===== config.mk =====
export PLATFORM = asap7
export DESIGN_NAME = tone_envelope_shaper
export DESIGN_NICKNAME = d
export VERILOG_FILES = /design/src/rtl/tone_envelope_shaper.sv
export SDC_FILE = /design/constraint.sdc
export NUM_CORES = 1
export LEC_CHECK = 0
export ABC_AREA = 1
export BUFFER_PORTS_ARGS = -buffer_cell BUFx2_ASAP7_75t_R
export CAP_MARGIN = 15
export CELL_PAD_IN_SITES_DETAIL_PLACEMENT = 0
export CELL_PAD_IN_SITES_GLOBAL_PLACEMENT = 1
export CORE_MARGIN = 3
export CORE_UTILIZATION = 50
export CORNER = BC
export CTS_CLUSTER_DIAMETER = 5
export DETAILED_ROUTE_END_ITERATION = 7
export PLACE_DENSITY = 0.89
export SLEW_MARGIN = 20
export SYNTH_ARGS = -nofsm -noshare
export SYNTH_HDL_FRONTEND = slang
export SYNTH_SLANG_ARGS = --single-unit

===== constraint.sdc =====
# times in ps, capacitances in fF
create_clock -name clk -period 630 [get_ports clk]
set_input_delay 0 -clock clk [delete_from_list [all_inputs] [get_ports clk]]
set_output_delay 0 -clock clk [all_outputs]
set_load 5 [all_outputs]

===== src/rtl/tone_envelope_shaper.sv =====
//-----------------------------------------------------------------------------
// tone_envelope_shaper
// Takes the 8-bit phase from the tone generator and turns it into one of four
// waveforms. The ADSR envelope, driven by the key gate, scales that waveform.
// The enveloped sample is emitted as an 8-bit value and as a first-order
// sigma-delta bit stream for an external RC filter.
//
// Pipeline: phase_in -> raw_q (stage 1) -> sample_out (stage 2) -> pwm_out.
// The envelope value is sampled at stage 2.
//-----------------------------------------------------------------------------
`timescale 1ns/1ps

module tone_envelope_shaper #(
    parameter int TICK_DIV = 16        // clocks per envelope tick, >= 1
) (
    input  logic       clk,
    input  logic       reset,          // synchronous, active-high
    input  logic [7:0] phase_in,
    input  logic [1:0] wave_sel,
    input  logic       gate,
    input  logic [3:0] attack_rate,
    input  logic [3:0] decay_rate,
    input  logic [3:0] sustain_lvl,
    input  logic [3:0] release_rate,
    output logic [7:0] sample_out,
    output logic [7:0] env_out,
    output logic [2:0] env_state,
    output logic       pwm_out
);

    // Prescaler width; a TICK_DIV of 1 still needs a 1-bit counter.
    localparam int CW = (TICK_DIV > 1) ? $clog2(TICK_DIV) : 1;
    localparam logic [CW-1:0] TICK_LAST = CW'(TICK_DIV - 1);

    typedef enum logic [2:0] {
        ST_IDLE    = 3'd0,
        ST_ATTACK  = 3'd1,
        ST_DECAY   = 3'd2,
        ST_SUSTAIN = 3'd3,
        ST_RELEASE = 3'd4
    } env_state_e;

    typedef enum logic [1:0] {
        WAVE_SAW      = 2'd0,
        WAVE_SQUARE   = 2'd1,
        WAVE_TRIANGLE = 2'd2,
        WAVE_PULSE25  = 2'd3
    } wave_e;

    // ------------------------------------------------------------------
    // Registers
    // ------------------------------------------------------------------
    logic [CW-1:0] cnt_q;
    logic [3:0]    sub_q;
    env_state_e    state_q;
    logic [7:0]    env_q;
    logic [7:0]    raw_q;
    logic [7:0]    sample_q;
    logic [7:0]    sd_acc_q;
    logic          pwm_q;

    // Next-state / combinational values
    logic          tick;
    logic          step;
    logic [3:0]    rate;
    logic [7:0]    sustain_target;
    logic [7:0]    raw_d;
    logic [15:0]   prod;
    logic [7:0]    sample_d;
    logic [8:0]    sd_sum;

    // ------------------------------------------------------------------
    // Envelope timebase
    // ------------------------------------------------------------------

    // Free-running prescaler producing one tick every TICK_DIV clocks.
    always_ff @(posedge clk) begin
        // NOTE: sequential state is always assigned with <= so every register
        // samples its inputs at the same edge regardless of statement order.
        if (reset) begin
            cnt_q <= '0;
        end else if (cnt_q == TICK_LAST) begin
            cnt_q <= '0;
        end else begin
            cnt_q <= cnt_q + CW'(1);
        end
    end

    assign tick = (cnt_q == TICK_LAST);

    // Select the step divider belonging to the current envelope phase.
    always_comb begin
        // NOTE: every combinational output gets a default first, so no path
        // through the block can leave it unassigned and infer a latch.
        rate = 4'd0;
        case (state_q)
            ST_ATTACK:  rate = attack_rate;
            ST_DECAY:   rate = decay_rate;
            ST_RELEASE: rate = release_rate;
            default:    rate = 4'd0;
        endcase
    end

    // The envelope moves one unit after (rate+1) ticks in the current phase.
    assign step           = tick && (sub_q == rate);
    assign sustain_target = {sustain_lvl, sustain_lvl};

    // ------------------------------------------------------------------
    // ADSR state machine, envelope value and tick sub-counter
    // ------------------------------------------------------------------

    // Envelope FSM: rows are checked in priority order; any state change
    // restarts the sub-counter so a new phase always gets a full interval.
    always_ff @(posedge clk) begin
        if (reset) begin
            state_q <= ST_IDLE;
            env_q   <= 8'd0;
            sub_q   <= 4'd0;
        end else begin
            // Baseline sub-counter behaviour; the later assignments below
            // (step, state change) take precedence as the last write wins.
            if (tick) begin
                sub_q <= sub_q + 4'd1;
            end
            if (step) begin
                sub_q <= 4'd0;
            end

            case (state_q)
                ST_IDLE: begin
                    env_q <= 8'd0;
                    if (gate) begin
                        state_q <= ST_ATTACK;
                        sub_q   <= 4'd0;
                    end
                end

                ST_ATTACK: begin
                    if (!gate) begin
                        state_q <= ST_RELEASE;
                        sub_q   <= 4'd0;
                    end else if (env_q == 8'hFF) begin
                        state_q <= ST_DECAY;
                        sub_q   <= 4'd0;
                    end else if (step) begin
                        env_q <= env_q + 8'd1;
                    end
                end

                ST_DECAY: begin
                    if (!gate) begin
                        state_q <= ST_RELEASE;
                        sub_q   <= 4'd0;
                    end else if (env_q <= sustain_target) begin
                        state_q <= ST_SUSTAIN;
                        sub_q   <= 4'd0;
                    end else if (step) begin
                        env_q <= env_q - 8'd1;
                    end
                end

                ST_SUSTAIN: begin
                    // Envelope is frozen here; sustain_lvl is only a target
                    // for the decay phase, not a live level.
                    if (!gate) begin
                        state_q <= ST_RELEASE;
                        sub_q   <= 4'd0;
                    end
                end

                ST_RELEASE: begin
                    // Retrigger keeps the current level to avoid a click.
                    if (gate) begin
                        state_q <= ST_ATTACK;
                        sub_q   <= 4'd0;
                    end else if (env_q == 8'd0) begin
                        state_q <= ST_IDLE;
                        sub_q   <= 4'd0;
                    end else if (step) begin
                        env_q <= env_q - 8'd1;
                    end
                end

                default: begin
                    // Unreachable encodings recover to a silent idle.
                    state_q <= ST_IDLE;
                    env_q   <= 8'd0;
                    sub_q   <= 4'd0;
                end
            endcase
        end
    end

    // ------------------------------------------------------------------
    // Waveform shaping (stage 1)
    // ------------------------------------------------------------------

    // Map the phase to the selected waveform.
    always_comb begin
        raw_d = phase_in;
        case (wave_e'(wave_sel))
            WAVE_SAW:      raw_d = phase_in;
            WAVE_SQUARE:   raw_d = phase_in[7] ? 8'h00 : 8'hFF;
            WAVE_TRIANGLE: raw_d = phase_in[7] ? ~{phase_in[6:0], 1'b0}
                                               :  {phase_in[6:0], 1'b0};
            WAVE_PULSE25:  raw_d = (phase_in[7:6] == 2'b00) ? 8'hFF : 8'h00;
            default:       raw_d = phase_in;
        endcase
    end

    // Register the shaped waveform.
    always_ff @(posedge clk) begin
        if (reset) begin
            raw_q <= 8'd0;
        end else begin
            raw_q <= raw_d;
        end
    end

    // ------------------------------------------------------------------
    // Envelope scaling (stage 2)
    // ------------------------------------------------------------------

    // Unsigned 8x8 multiply keeping the upper byte; full scale maps to 254.
    always_comb begin
        prod     = 16'(raw_q) * 16'(env_q);
        sample_d = 8'(prod >> 8);
    end

    // Register the enveloped sample.
    always_ff @(posedge clk) begin
        if (reset) begin
            sample_q <= 8'd0;
        end else begin
            sample_q <= sample_d;
        end
    end

    // ------------------------------------------------------------------
    // First-order sigma-delta modulator
    // ------------------------------------------------------------------

    // The carry out of the 8-bit accumulator is the output bit, giving a
    // ones density of sample_out/256.
    assign sd_sum = {1'b0, sd_acc_q} + {1'b0, sample_q};

    // Accumulate the sample and register the carry as the pin value.
    always_ff @(posedge clk) begin
        if (reset) begin
            sd_acc_q <= 8'd0;
            pwm_q    <= 1'b0;
        end else begin
            sd_acc_q <= sd_sum[7:0];
            pwm_q    <= sd_sum[8];
        end
    end

    // ------------------------------------------------------------------
    // Outputs
    // ------------------------------------------------------------------
    assign sample_out = sample_q;
    assign env_out    = env_q;
    assign env_state  = state_q;
    assign pwm_out    = pwm_q;

endmodule


### Word-level counts from Yosys, hierarchy flattened

Cells that the tools add are included.

* multiply operators: 1
* reductions and logical operators: 8
* equality and inequality tests: 22
* mux-type cells: 34
* bitwise operators: 2
* magnitude comparators: 1
* add/sub/neg operators: 5

Operators with widths (count)
* $mux W8: 11
* $pmux W8 S4: 2
* $mux W4: 10
* $mux W3: 8
* $pmux W4 S5: 1
* $ne A2 B2 Y1 const B: 9
* $mul A8 B8 Y16: 1
* $pmux W3 S5: 1
* $pmux W4 S3: 1
* $add A8 B8 Y9: 1
* $ne A3 B3 Y1 const B: 3
* $add A4 B1 Y4 const B: 2
* $add A8 B1 Y8 const B: 1
* $eq A8 B8 Y1 const B: 1
* $le A8 B8 Y1: 1
* $logic_not A8 Y1: 1
* $not A8 Y8: 1
* $reduce_and A8 Y1: 1
* $sub A8 B1 Y8 const B: 1
* $eq A3 B2 Y1 const B: 2
* $reduce_and A5 Y1: 1
* $eq A2 B2 Y1 const B: 2
* $eq A4 B4 Y1: 1
* $eq A4 B4 Y1 const B: 1
* 8 further kinds: 9

* bits of input ports: 29
* word-level logic and storage cells: 81
* register bits: 44
* output and inout port bits: 20

### Longest topological paths before layout

Gate-level depths: netlist of run 1.

* depth in word-level cells: 8
* mapped depth: 21
* mapped depth without buffers: 19

### Least setup slack after synthesis of run 1

OpenSTA, ideal clock, no wires.

* path type: register to register
* start: register env_q[7] (netlist: env_out[7])
* end: register sample_q[6] (netlist: sample_out[6])
* path slack: 191.4 ps
* path buffers: 2
* stages on the path, launching flop included: 22
* arrival: 423.2 ps
* setup time: 15.4 ps
* cell sequence: DFFHQNx1 > BUFx2 > BUFx2 > NOR2x1 > XOR2x2 > AO32x1 > FAx1 > INVx1 > FAx1 > INVx1 > FAx1 > NOR2x1 > INVx1 > AND2x2 > INVx1 > OAI21x1 > AO21x1 > AOI21x1 > OAI21x1 > AOI21x1 > AND2x2 > NOR2x1

* longest elaborated chain between the ends: 1

RTL lines
* start, declared: line 56 `logic [7:0] env_q;`
* start signal, assigned: line 146 `env_q <= env_q + 8'd1;`
* start signal, assigned: line 158 `env_q <= env_q - 8'd1;`
* start signal, assigned: line 180 `env_q <= env_q - 8'd1;`
* $mul A8 B8 Y16: line 226 `prod = 16'(raw_q) * 16'(env_q);`
* end signal, assigned: line 235 `sample_q <= sample_d;`
* end, declared: line 58 `logic [7:0] sample_q;`

No other way between the ends.
A chain may end at the register's enable or synchronous reset.

### Worst setup path in the final report of run 1

* start: register env_q[2] (netlist: env_out[2])
* end: register sample_q[6] (netlist: sample_out[6])

Same word-level chain as after synthesis.

==> results of run 1 <==
==> stage by stage <==
| step | std cells | area [um^2] |
|---|---|---|
| floorplan | 664 | 73.9 |
| global placement | 773 | 77.8 |
| detailed placement | 773 | 77.8 |
| CTS | 803 | 80.3 |
| global route | 803 | 80.3 |
| finish | 803 | 80.3 |
==> worst max path at each step <==
stage	to	slack [ps]	startpoint	cells past startpoint
after floorplan	sample_out[6]$_SDFF_PP0_	191	env_out[7]$_SDFFE_PP0P_	21
after global placement	sample_out[6]$_SDFF_PP0_	170	env_out[2]$_SDFFE_PP0P_	19
after detailed placement	sample_out[6]$_SDFF_PP0_	156	env_out[7]$_SDFFE_PP0P_	19
after CTS	sample_out[6]$_SDFF_PP0_	159	env_out[7]$_SDFFE_PP0P_	19
after global routing	sample_out[6]$_SDFF_PP0_	136	env_out[7]$_SDFFE_PP0P_	19
final	sample_out[6]$_SDFF_PP0_	159	env_out[2]$_SDFFE_PP0P_	19
==> layer usage <==
layer	wire length [um]	up-vias	track usage [%]
M2	498	2731	10.5
M4	101	45	1.57
M1	-	2049	-
M3	645	196	10.4
M5	63	0	1.76
M7	0	-	0
M6	0	0	0
==> registers in the layout, summed over array words and instances, names as in the netlist <==
| register | count |
|---|---|
| sd_acc_q | 8 |
| env_state | 3 |
| env_out | 8 |
| sub_q | 4 |
| sample_out | 8 |
| cnt_q | 4 |
| pwm_out | 1 |
| raw_q | 8 |
==> worst max-delay path, delay by kind of cell, from the launching register on <==
family          cells  cell delay [ps]
simple gates        5               90
buf+inv             5               69
compound gates      5               61
flops               1               85
fa+ha+maj           4              152
==> where the power goes <==
part	total [uW]	leakage [uW]	internal [uW]	switching, uW
combinational	282	0.0452	121	162
clock	65.4	0.000652	31.8	33.6
sequential	161	0.00719	126	35.3
total	509	0.0531	279	231
==> layout make-up <==
| class | count | area [um^2] |
|---|---|---|
| Multi-Input combinational cell | 454 | 52.7 |
| Timing Repair Buffer | 71 | 5.18 |
| Clock buffer | 7 | 0.816 |
| Tap cell | 88 | 2.57 |
| Inverter | 139 | 6.23 |
| Sequential cell | 44 | 12.8 |
| Fill cell | 777 | 63.4 |
==> kinds of logic (layout without fill, tap and decap cells) <==
group | Yosys count | in the layout | synth area share (%)
and+or+nand+nor | 228 | 228 | 28.5
AOI/OAI and AO/OA | 133 | 133 | 20.4
adders and majority gates | 42 | 42 | 11.3
buffers and inverters | 166 | 217 | 11.4
DFF | 44 | 44 | 17.4
xor gates and xnor gates | 51 | 51 | 11.1
==> placed cells by master (no fill, tap or decap) <==
master / instances
NOR2x2: 3
NAND3x1: 6
OA21x2: 16
NOR2x1: 114
XOR2x2: 47
AO32x1: 5
MAJx2: 3
NOR3x1: 2
NAND2x2: 5
INVx1: 135
AOI21x1: 32
XNOR2x2: 2
AOI211x1: 3
INVx4: 3
AND5x1: 1
AND3x1: 20
BUFx4: 5
OA211x2: 6
OR2x2: 5
NAND2x1: 35
AOI221x1: 1
OR3x1: 3
FAx1: 39
INVx2: 1
OAI21x1: 44
DFFHQNx1: 44
AOI22x1: 5
BUFx2: 72
AND2x2: 31
BUFx12: 1
AO21x1: 21
XOR2x1: 2
AND4x1: 3
==> results.yml, run 1 <==
sta:
  hold_slack_ps: 1.69
  finClkSkew_ps: 2.42
  finalSetupViolCount: 0
  finalCritPeriodShare_pct: 74.8
  finalMaxSlewViolations: 0
  tns_ps: 0
  rsz0062_at_grt: "false"
  max_freq_mhz: 2120
  period_needed_ps: 471
  timing.final.ws_setup_ps: 159
  final_hold_viol_count: 0
  worstMarginPinSlew_ps: 122
  relSlewSlack_pct: 62.0
detailed_routing:
  drtIter0Drc: 105
  drt_wl_total_um: 1310
  drt_drc_violations_left: 0
  vias: 5021
  wl_per_cell_um: 1.63
  vias_per_cell: 6.25
  dr.pass1.iters: 4
  final_antenna_net_count: 0
synthesis:
  synth.area.top_cells: "DFFHQNx1 (17%), NOR2x1 (13%), FAx1 (11%), XOR2x2 (10%), INVx1 (8.0%)"
  yosysWarnings: 1
  synth_seq_cells: 44
  synth_cell_type_count: 33
  syn_inst: 664
  synth-seq-area-share_pct: 17.4
  synth_most_common_cell: "INVx1"
  yosysTopAreaCell: "DFFHQNx1"
  ys.flop_type: "DFFHQNx1"
  synth_top_cells_by_count: "INVx1 (135), NOR2x1 (114), XOR2x2 (47), DFFHQNx1 (44), OAI21x1 (44)"
  synthArstFlopShare_pct: 0
  syn_nets: 732
  synth_top_area_share_pct: 17.4
  syn_area_per_cell_um2: 0.111
  syn-cell-area_um2: 73.9
pwr:
  p_per_area_mw_per_mm2: 6340
  leakage_uw: 0.0531
  ir_drop_mv: 1.45
  report.power.total_uw: 509
floorplan:
  coreArea_um2: 144
  start_util_pct: 51.5
  fp.dieArea_um2: 330
  die_h_um: 18.2
  row_count: 44
  fp.dieW_um: 18.2
  pin_count: 49
setup_path:
  reg2reg_slack_ps: 159
  worstSetupStartpointType: "register"
  path_class: "reg -> reg"
  end_kind: "register"
  path_max_fanout: 14
  path_cells: "NOR2x1 -> FAx1 -> INVx1 -> FAx1 -> INVx1 -> FAx1 -> INVx1 -> FAx1 -> NOR2x1 -> INVx1 -> AND2x2 -> INVx1 -> OAI21x1 -> AO21x1 -> AOI21x1 -> OAI21x1 -> AOI21x1 -> AND2x2 -> NOR2x1"
  timing.rr.end: "sample_out[6]$_SDFF_PP0_"
  cpMostUsedCell: "INVx1"
  timing.rr.start: "env_out[2]$_SDFFE_PP0P_"
  critical_path_arrival_ps: 506
  crit_slowest_cell: "DFFHQNx1"
  crit_required_ps: 665
  rr_worst_depth: 19
  slowest_delay_ps: 85
global_routing:
  grt_pass1_wl_um: 2220
  grt_max_degree: 28
  grt_pass1_vias: 4939
  grt_usage_pct: 5.04
  grt_overflow_total: 0
clock_network:
  clk_latency_ps: 43
  cts.path.max_buffers: 2
  root_buffer: "BUFx4"
  cts_sinks: 44
  cts_buffers: 5
  path_clk_slew_ps: 19
  cts.repair.resized: 0
  cts_setup_buffers: 0
  h-tree-depth: 2
  cts_tree: "built"
  ctsHoldBuffers: 23
hold_path:
  hold_path_class: "in -> reg"
  hold_start: "phase_in[1]"
  hold_path_depth: 4
  min_to: "raw_q[1]$_SDFF_PP0_"
layout:
  nets: 783
  post-route-util_pct: 55.9
  antenna_cells: 0
  syn_to_final_growth_pct: 8.64
  drive_above_1_share_pct: 28.0
placement:
  portBuffers: 48
  gp_congestion: 0.548
  dp_worst_setup_slack_ps: 156
  dpl.hpwl_um: 1130
flow_run:
  drv_cap: 0
status:
  status: "finished, final reports clean"
Note: power is estimated with default switching activity, not from simulation.
==> inputs of run 2 (changes only) <==
- CORE_UTILIZATION: 50 -> 43
- PLACE_DENSITY: 0.89 -> 0.82
- clock period: 630 -> 400 ps (I/O delays scaled with it)
==> run 2 against run 1 <==
The run now ends with setup timing unresolved. Critical path type unchanged. Hold slack got worse by 0.26 ps. Clock skew increased by 0.49 ps. Combinational power increased by 99%. Critical path depth decreased by 1.
==> results.yml, run 2 (same netlist as run 1, synthesis figures left out) <==
layout:
  drive_above_1_share_pct: 36.4
  final_cell_mix: "INVx1 (131), NOR2x1 (107), BUFx2 (70)"
  antenna_cells: 0
  final_common_cell: "INVx1"
  syn_to_final_growth_pct: 18.9
  nets: 848
  stdcell_count: 875
  fill_cells: 872
setup_path:
  cp-startpoint: "env_out[3]$_SDFFE_PP0P_"
  cp-endpoint: "sample_out[7]$_SDFF_PP0_"
  timing.rr.start: "env_out[3]$_SDFFE_PP0P_"
  worstSetupStartpointType: "register"
  timing.rr.end: "sample_out[7]$_SDFF_PP0_"
  rr_worst_depth: 18
  path_class: "reg -> reg"
  crit_required_ps: 432
  path_max_fanout: 3
  end_kind: "register"
  reg2reg_slack_ps: -6
  critical_path_arrival_ps: 438
clock_network:
  h-tree-depth: 2
  cts_tree: "built"
  cts_sinks: 44
  path_clk_slew_ps: 21
  root_buffer: "BUFx4"
  cts_buffers: 5
  cts.path.max_buffers: 2
  clk_latency_ps: 44
sta:
  finClkSkew_ps: 2.91
  period_needed_ps: 406
  relSlewSlack_pct: 62.1
  finalMaxSlewViolations: 0
  final_hold_viol_count: 0
  hold_slack_ps: 1.43
  rsz0062_at_grt: "true"
  worstMarginPinSlew_ps: 121
  finalCritPeriodShare_pct: 101
  max_freq_mhz: 2460
  finalSetupViolCount: 6
  timing.final.ws_setup_ps: -5.87
status:
  status: "finished with violations"
  failed_checks: "setup timing"
detailed_routing:
  vias_per_cell: 6.04
  vias: 5289
  wl_per_cell_um: 1.57
  drtIter0Drc: 90
  dr.pass1.iters: 3
  final_antenna_net_count: 0
  drt_wl_total_um: 1380
  drt_drc_violations_left: 0
global_routing:
  grt_usage_pct: 4.69
  grt_overflow_total: 0
  grt_pass1_vias: 5207
  grt_max_degree: 28
  grt_pass1_wl_um: 2340
pwr:
  p_seq_share_pct: 23.7
  comb_power_share_pct: 61.0
  netSwitchingPower_uw: 390
  p_per_area_mw_per_mm2: 10500
  p_clk_share_pct: 15.3
  intPower_uw: 530
  ir_drop_mv: 3.03
  leakage_uw: 0.0636
  p_sw_share_pct: 42.4
floorplan:
  fp.dieW_um: 19.1
  row_count: 47
  fp.dieArea_um2: 365
  start_util_pct: 44.6
  pin_count: 49
  coreArea_um2: 166
  die_h_um: 19.1
placement:
  portBuffers: 48
  dp_worst_setup_slack_ps: -12.0
  dp_cells: 824
  gp_congestion: 0.563
  dpl.hpwl_um: 1180
flow_run:
  drv_cap: 0
hold_path:
  hold_path_class: "in -> reg"
## run 2: worst max-delay path, stage by stage (launching register included)
cell,delay (ps)
DFFHQNx1,44
BUFx6f,17
NOR2x2,8
FAx1,34
INVx1,14
FAx1,34
INVx1,14
FAx1,29
INVx1,14
FAx1,50
XOR2x2,35
BUFx3,15
INVx2,5
OAI21x1,11
AOI221x1,20
BUFx3,19
AOI21x1,9
OAI21x1,9
AOI21x1,8
## run 2: per-stage QoR
stage	TNS, ps	total power (uW)	utilization (%)	instance area, um^2
CTS	-0.857	917	52.6	87.2
finish	-25.0	920	53.0	87.9
global placement	-20.6	747	49.8	82.6
global route	-161	954	53.0	87.9
detailed placement	-44.9	752	49.8	82.6
floorplan	-23.6	670	-	74.6
## run 2: power by group through the flow
stage          sequential [uW]  clock (uW)  combinational, uW
6_report                   218         140                561
4_1_cts                    218         142                557
2_1_floorplan              219           0                451
5_1_grt                    220         147                587
3_3_place_gp               227           0                521
3_5_place_dp               227           0                525
## run 2: repair_timing
action	4_1_cts	5_1_grt
pin swaps	14	13
resized for setup	5	7
cloned	0	0
setup endpoints to repair	6	7
hold buffers	22	0
endpoints found under the hold margin	12	0
setup buffers	16	5
## run 2: final cells by class
class	instances	area, um^2	area share, %
Clock buffer	7	1.18	1.34
Clock inverter	1	0.0729	0.0829
Inverter	139	6.30	7.17
Multi-Input combinational cell	454	53.3	60.6
Sequential cell	44	12.9	14.7
Tap cell	94	2.74	3.12
Timing Repair Buffer	136	11.4	13.0
## run 2: how the worst min path moves through the flow
stage | to | slack, ps | start | depth (start not counted)
after CTS | raw_q[4]$_SDFF_PP0_ | 0.1 | phase_in[4] | 4
after detailed placement | raw_q[4]$_SDFF_PP0_ | 25 | phase_in[4] | 2
after global routing | raw_q[6]$_SDFF_PP0_ | 1 | phase_in[6] | 4
after global placement | raw_q[5]$_SDFF_PP0_ | 25 | phase_in[5] | 2
final | raw_q[6]$_SDFF_PP0_ | 1 | phase_in[6] | 4
after floorplan | raw_q[1]$_SDFF_PP0_ | 11 | phase_in[1] | 1
## run 2: routing by layer
layer | global-route usage, % | up-vias | routed length (um)
M1 | - | 2181 | -
M2 | 9.95 | 2855 | 510
M3 | 9.60 | 215 | 687
M4 | 1.69 | 34 | 127
M5 | 1.44 | 2 | 51
M6 | 0 | 2 | 0
M7 | 0 | - | 0
==> inputs of run 3 (changes only) <==
==> constraint.sdc (replaced) <==
# times in ps, capacitances in fF
create_clock -name clk -period 400 [get_ports clk]
set_input_delay 20 -clock clk [delete_from_list [all_inputs] [get_ports clk]]
set_output_delay 20 -clock clk [all_outputs]
set_load 5 [all_outputs]
==> run 3 against run 2 <==
The flow still finishes with violations (setup timing). Clock-buffer cell count unchanged. Core utilization decreased by 0.70 points. Sequential cell count unchanged. Die area unchanged. Wire length decreased by 1.0%. Largest power group unchanged.
==> results.yml, run 3 (same netlist as run 1, synthesis figures left out) <==
status:
  status: "finished with violations"
  failed_checks: "setup timing"
setup_path:
  crit_required_ps: 432
  cp-endpoint: "sample_out[7]$_SDFF_PP0_"
  reg2reg_slack_ps: -8
  timing.rr.start: "env_out[3]$_SDFFE_PP0P_"
  end_kind: "register"
  cp-startpoint: "env_out[3]$_SDFFE_PP0P_"
  timing.rr.end: "sample_out[7]$_SDFF_PP0_"
  path_class: "reg -> reg"
  worstSetupStartpointType: "register"
  path_max_fanout: 3
  critical_path_arrival_ps: 440
  rr_worst_depth: 18
sta:
  final_hold_viol_count: 0
  finClkSkew_ps: 2.94
  worstMarginPinSlew_ps: 122
  finalCritPeriodShare_pct: 102
  rsz0062_at_grt: "true"
  timing.final.ws_setup_ps: -7.95
  hold_slack_ps: 4.84
  finalSetupViolCount: 6
  finalMaxSlewViolations: 0
  period_needed_ps: 408
  relSlewSlack_pct: 62.0
  max_freq_mhz: 2450
placement:
  portBuffers: 48
  dpl.hpwl_um: 1180
  gp_congestion: 0.563
detailed_routing:
  drt_wl_total_um: 1360
  wl_per_cell_um: 1.59
  dr.pass1.iters: 4
  final_antenna_net_count: 0
  drtIter0Drc: 107
  vias_per_cell: 6.08
  dr_wl_m3_um: 668
  wl_m2_um: 514
  vias: 5222
  m4WireLength_um: 124
  drt_drc_violations_left: 0
floorplan:
  die_h_um: 19.1
  start_util_pct: 44.6
  fp.dieW_um: 19.1
  fp.dieArea_um2: 365
  row_count: 47
  pin_count: 49
  coreArea_um2: 166
clock_network:
  h-tree-depth: 2
  cts_tree: "built"
  cts_buffers: 5
  cts.path.max_buffers: 2
  cts_sinks: 44
  clk_latency_ps: 44
  path_clk_slew_ps: 21
  root_buffer: "BUFx4"
global_routing:
  grt_usage_pct: 4.64
  grt_pass1_vias: 5111
  grt_pass1_wl_um: 2300
  grt_max_degree: 28
  grt_overflow_total: 0
pwr:
  ir_drop_mv: 3.03
  leakage_uw: 0.0628
  report.power.total_uw: 917
  p_per_area_mw_per_mm2: 10600
layout:
  syn_to_final_growth_pct: 17.3
  antenna_cells: 0
  fill_cells: 870
  final_cell_mix: "INVx1 (131), NOR2x1 (107), BUFx3 (57)"
  drive_above_1_share_pct: 35.0
  final_common_cell: "INVx1"
  nets: 832
hold_path:
  hold_path_class: "in -> reg"
flow_run:
  drv_cap: 0
run 3: worst min-delay path by stage:
stage	start	endpoint	slack [ps]	depth (start not counted)
6_report	wave_sel[1]	raw_q[7]$_SDFF_PP0_	5	3
5_1_grt	wave_sel[1]	raw_q[7]$_SDFF_PP0_	4	3
4_1_cts	wave_sel[1]	raw_q[7]$_SDFF_PP0_	4	3
3_5_place_dp	phase_in[4]	raw_q[4]$_SDFF_PP0_	45	2
3_3_place_gp	sd_acc_q[0]$_SDFF_PP0_	sd_acc_q[0]$_SDFF_PP0_	44	2
2_1_floorplan	phase_in[1]	raw_q[1]$_SDFF_PP0_	31	1
run 3: routing by layer:
layer / GRT usage, % / vias up / share of wire (%)
M1: - / 2149 / -
M2: 9.99 / 2830 / 38
M3: 9.32 / 203 / 49
M4: 1.69 / 36 / 9.1
M5: 1.44 / 2 / 4.0
M6: 0 / 2 / 0
M7: 0 / - / 0
run 3: layout make-up:
type,count,area (um^2),area share (%)
Tap cell,94,2.74,3.16
Inverter,139,6.30,7.26
Timing Repair Buffer,120,10.2,11.8
Multi-Input combinational cell,454,53.3,61.4
Clock buffer,7,1.18,1.36
Sequential cell,44,12.9,14.9
Clock inverter,1,0.0729,0.0840
run 3: worst max-delay path, stage by stage, from the launching register on:
cell      delay (ps)
DFFHQNx1          44
BUFx6f            17
NOR2x2             8
FAx1              36
INVx1             15
FAx1              34
INVx1             14
FAx1              29
INVx1             14
FAx1              50
XOR2x2            35
BUFx3             15
INVx2              5
OAI21x1           11
AOI221x1          20
BUFx3             19
AOI21x1            9
OAI21x1            9
AOI21x1            8
run 3: through the flow:
| step | setup WS [ps] | instances | TNS [ps] | instance area, um^2 | util (%) |
|---|---|---|---|---|---|
| finish | -7.95 | 859 | -38.0 | 86.7 | 52.3 |
| detailed placement | -12.0 | 824 | -44.9 | 82.6 | 49.8 |
| floorplan | -9.49 | 664 | -23.6 | 74.6 | - |
| global placement | -6.91 | 824 | -20.6 | 82.6 | 49.8 |
| global route | -26.7 | 859 | -161 | 86.7 | 52.3 |
| CTS | -0.857 | 854 | -0.857 | 86.0 | 51.9 |
run 3: what timing repair did:
action,in CTS,in global routing
hold buffers,6,0
resized for setup,5,7
setup endpoints to repair,6,7
endpoints found under the hold margin,6,0
cloned,0,0
setup buffers,16,5
pin swaps,14,13
run 3: power breakdown:
group | switching [uW] | leakage, uW | internal, uW
logic | 310 | 0.0543 | 247
registers | 19.5 | 0.00744 | 199
clock network | 59.1 | 0.00111 | 81.3
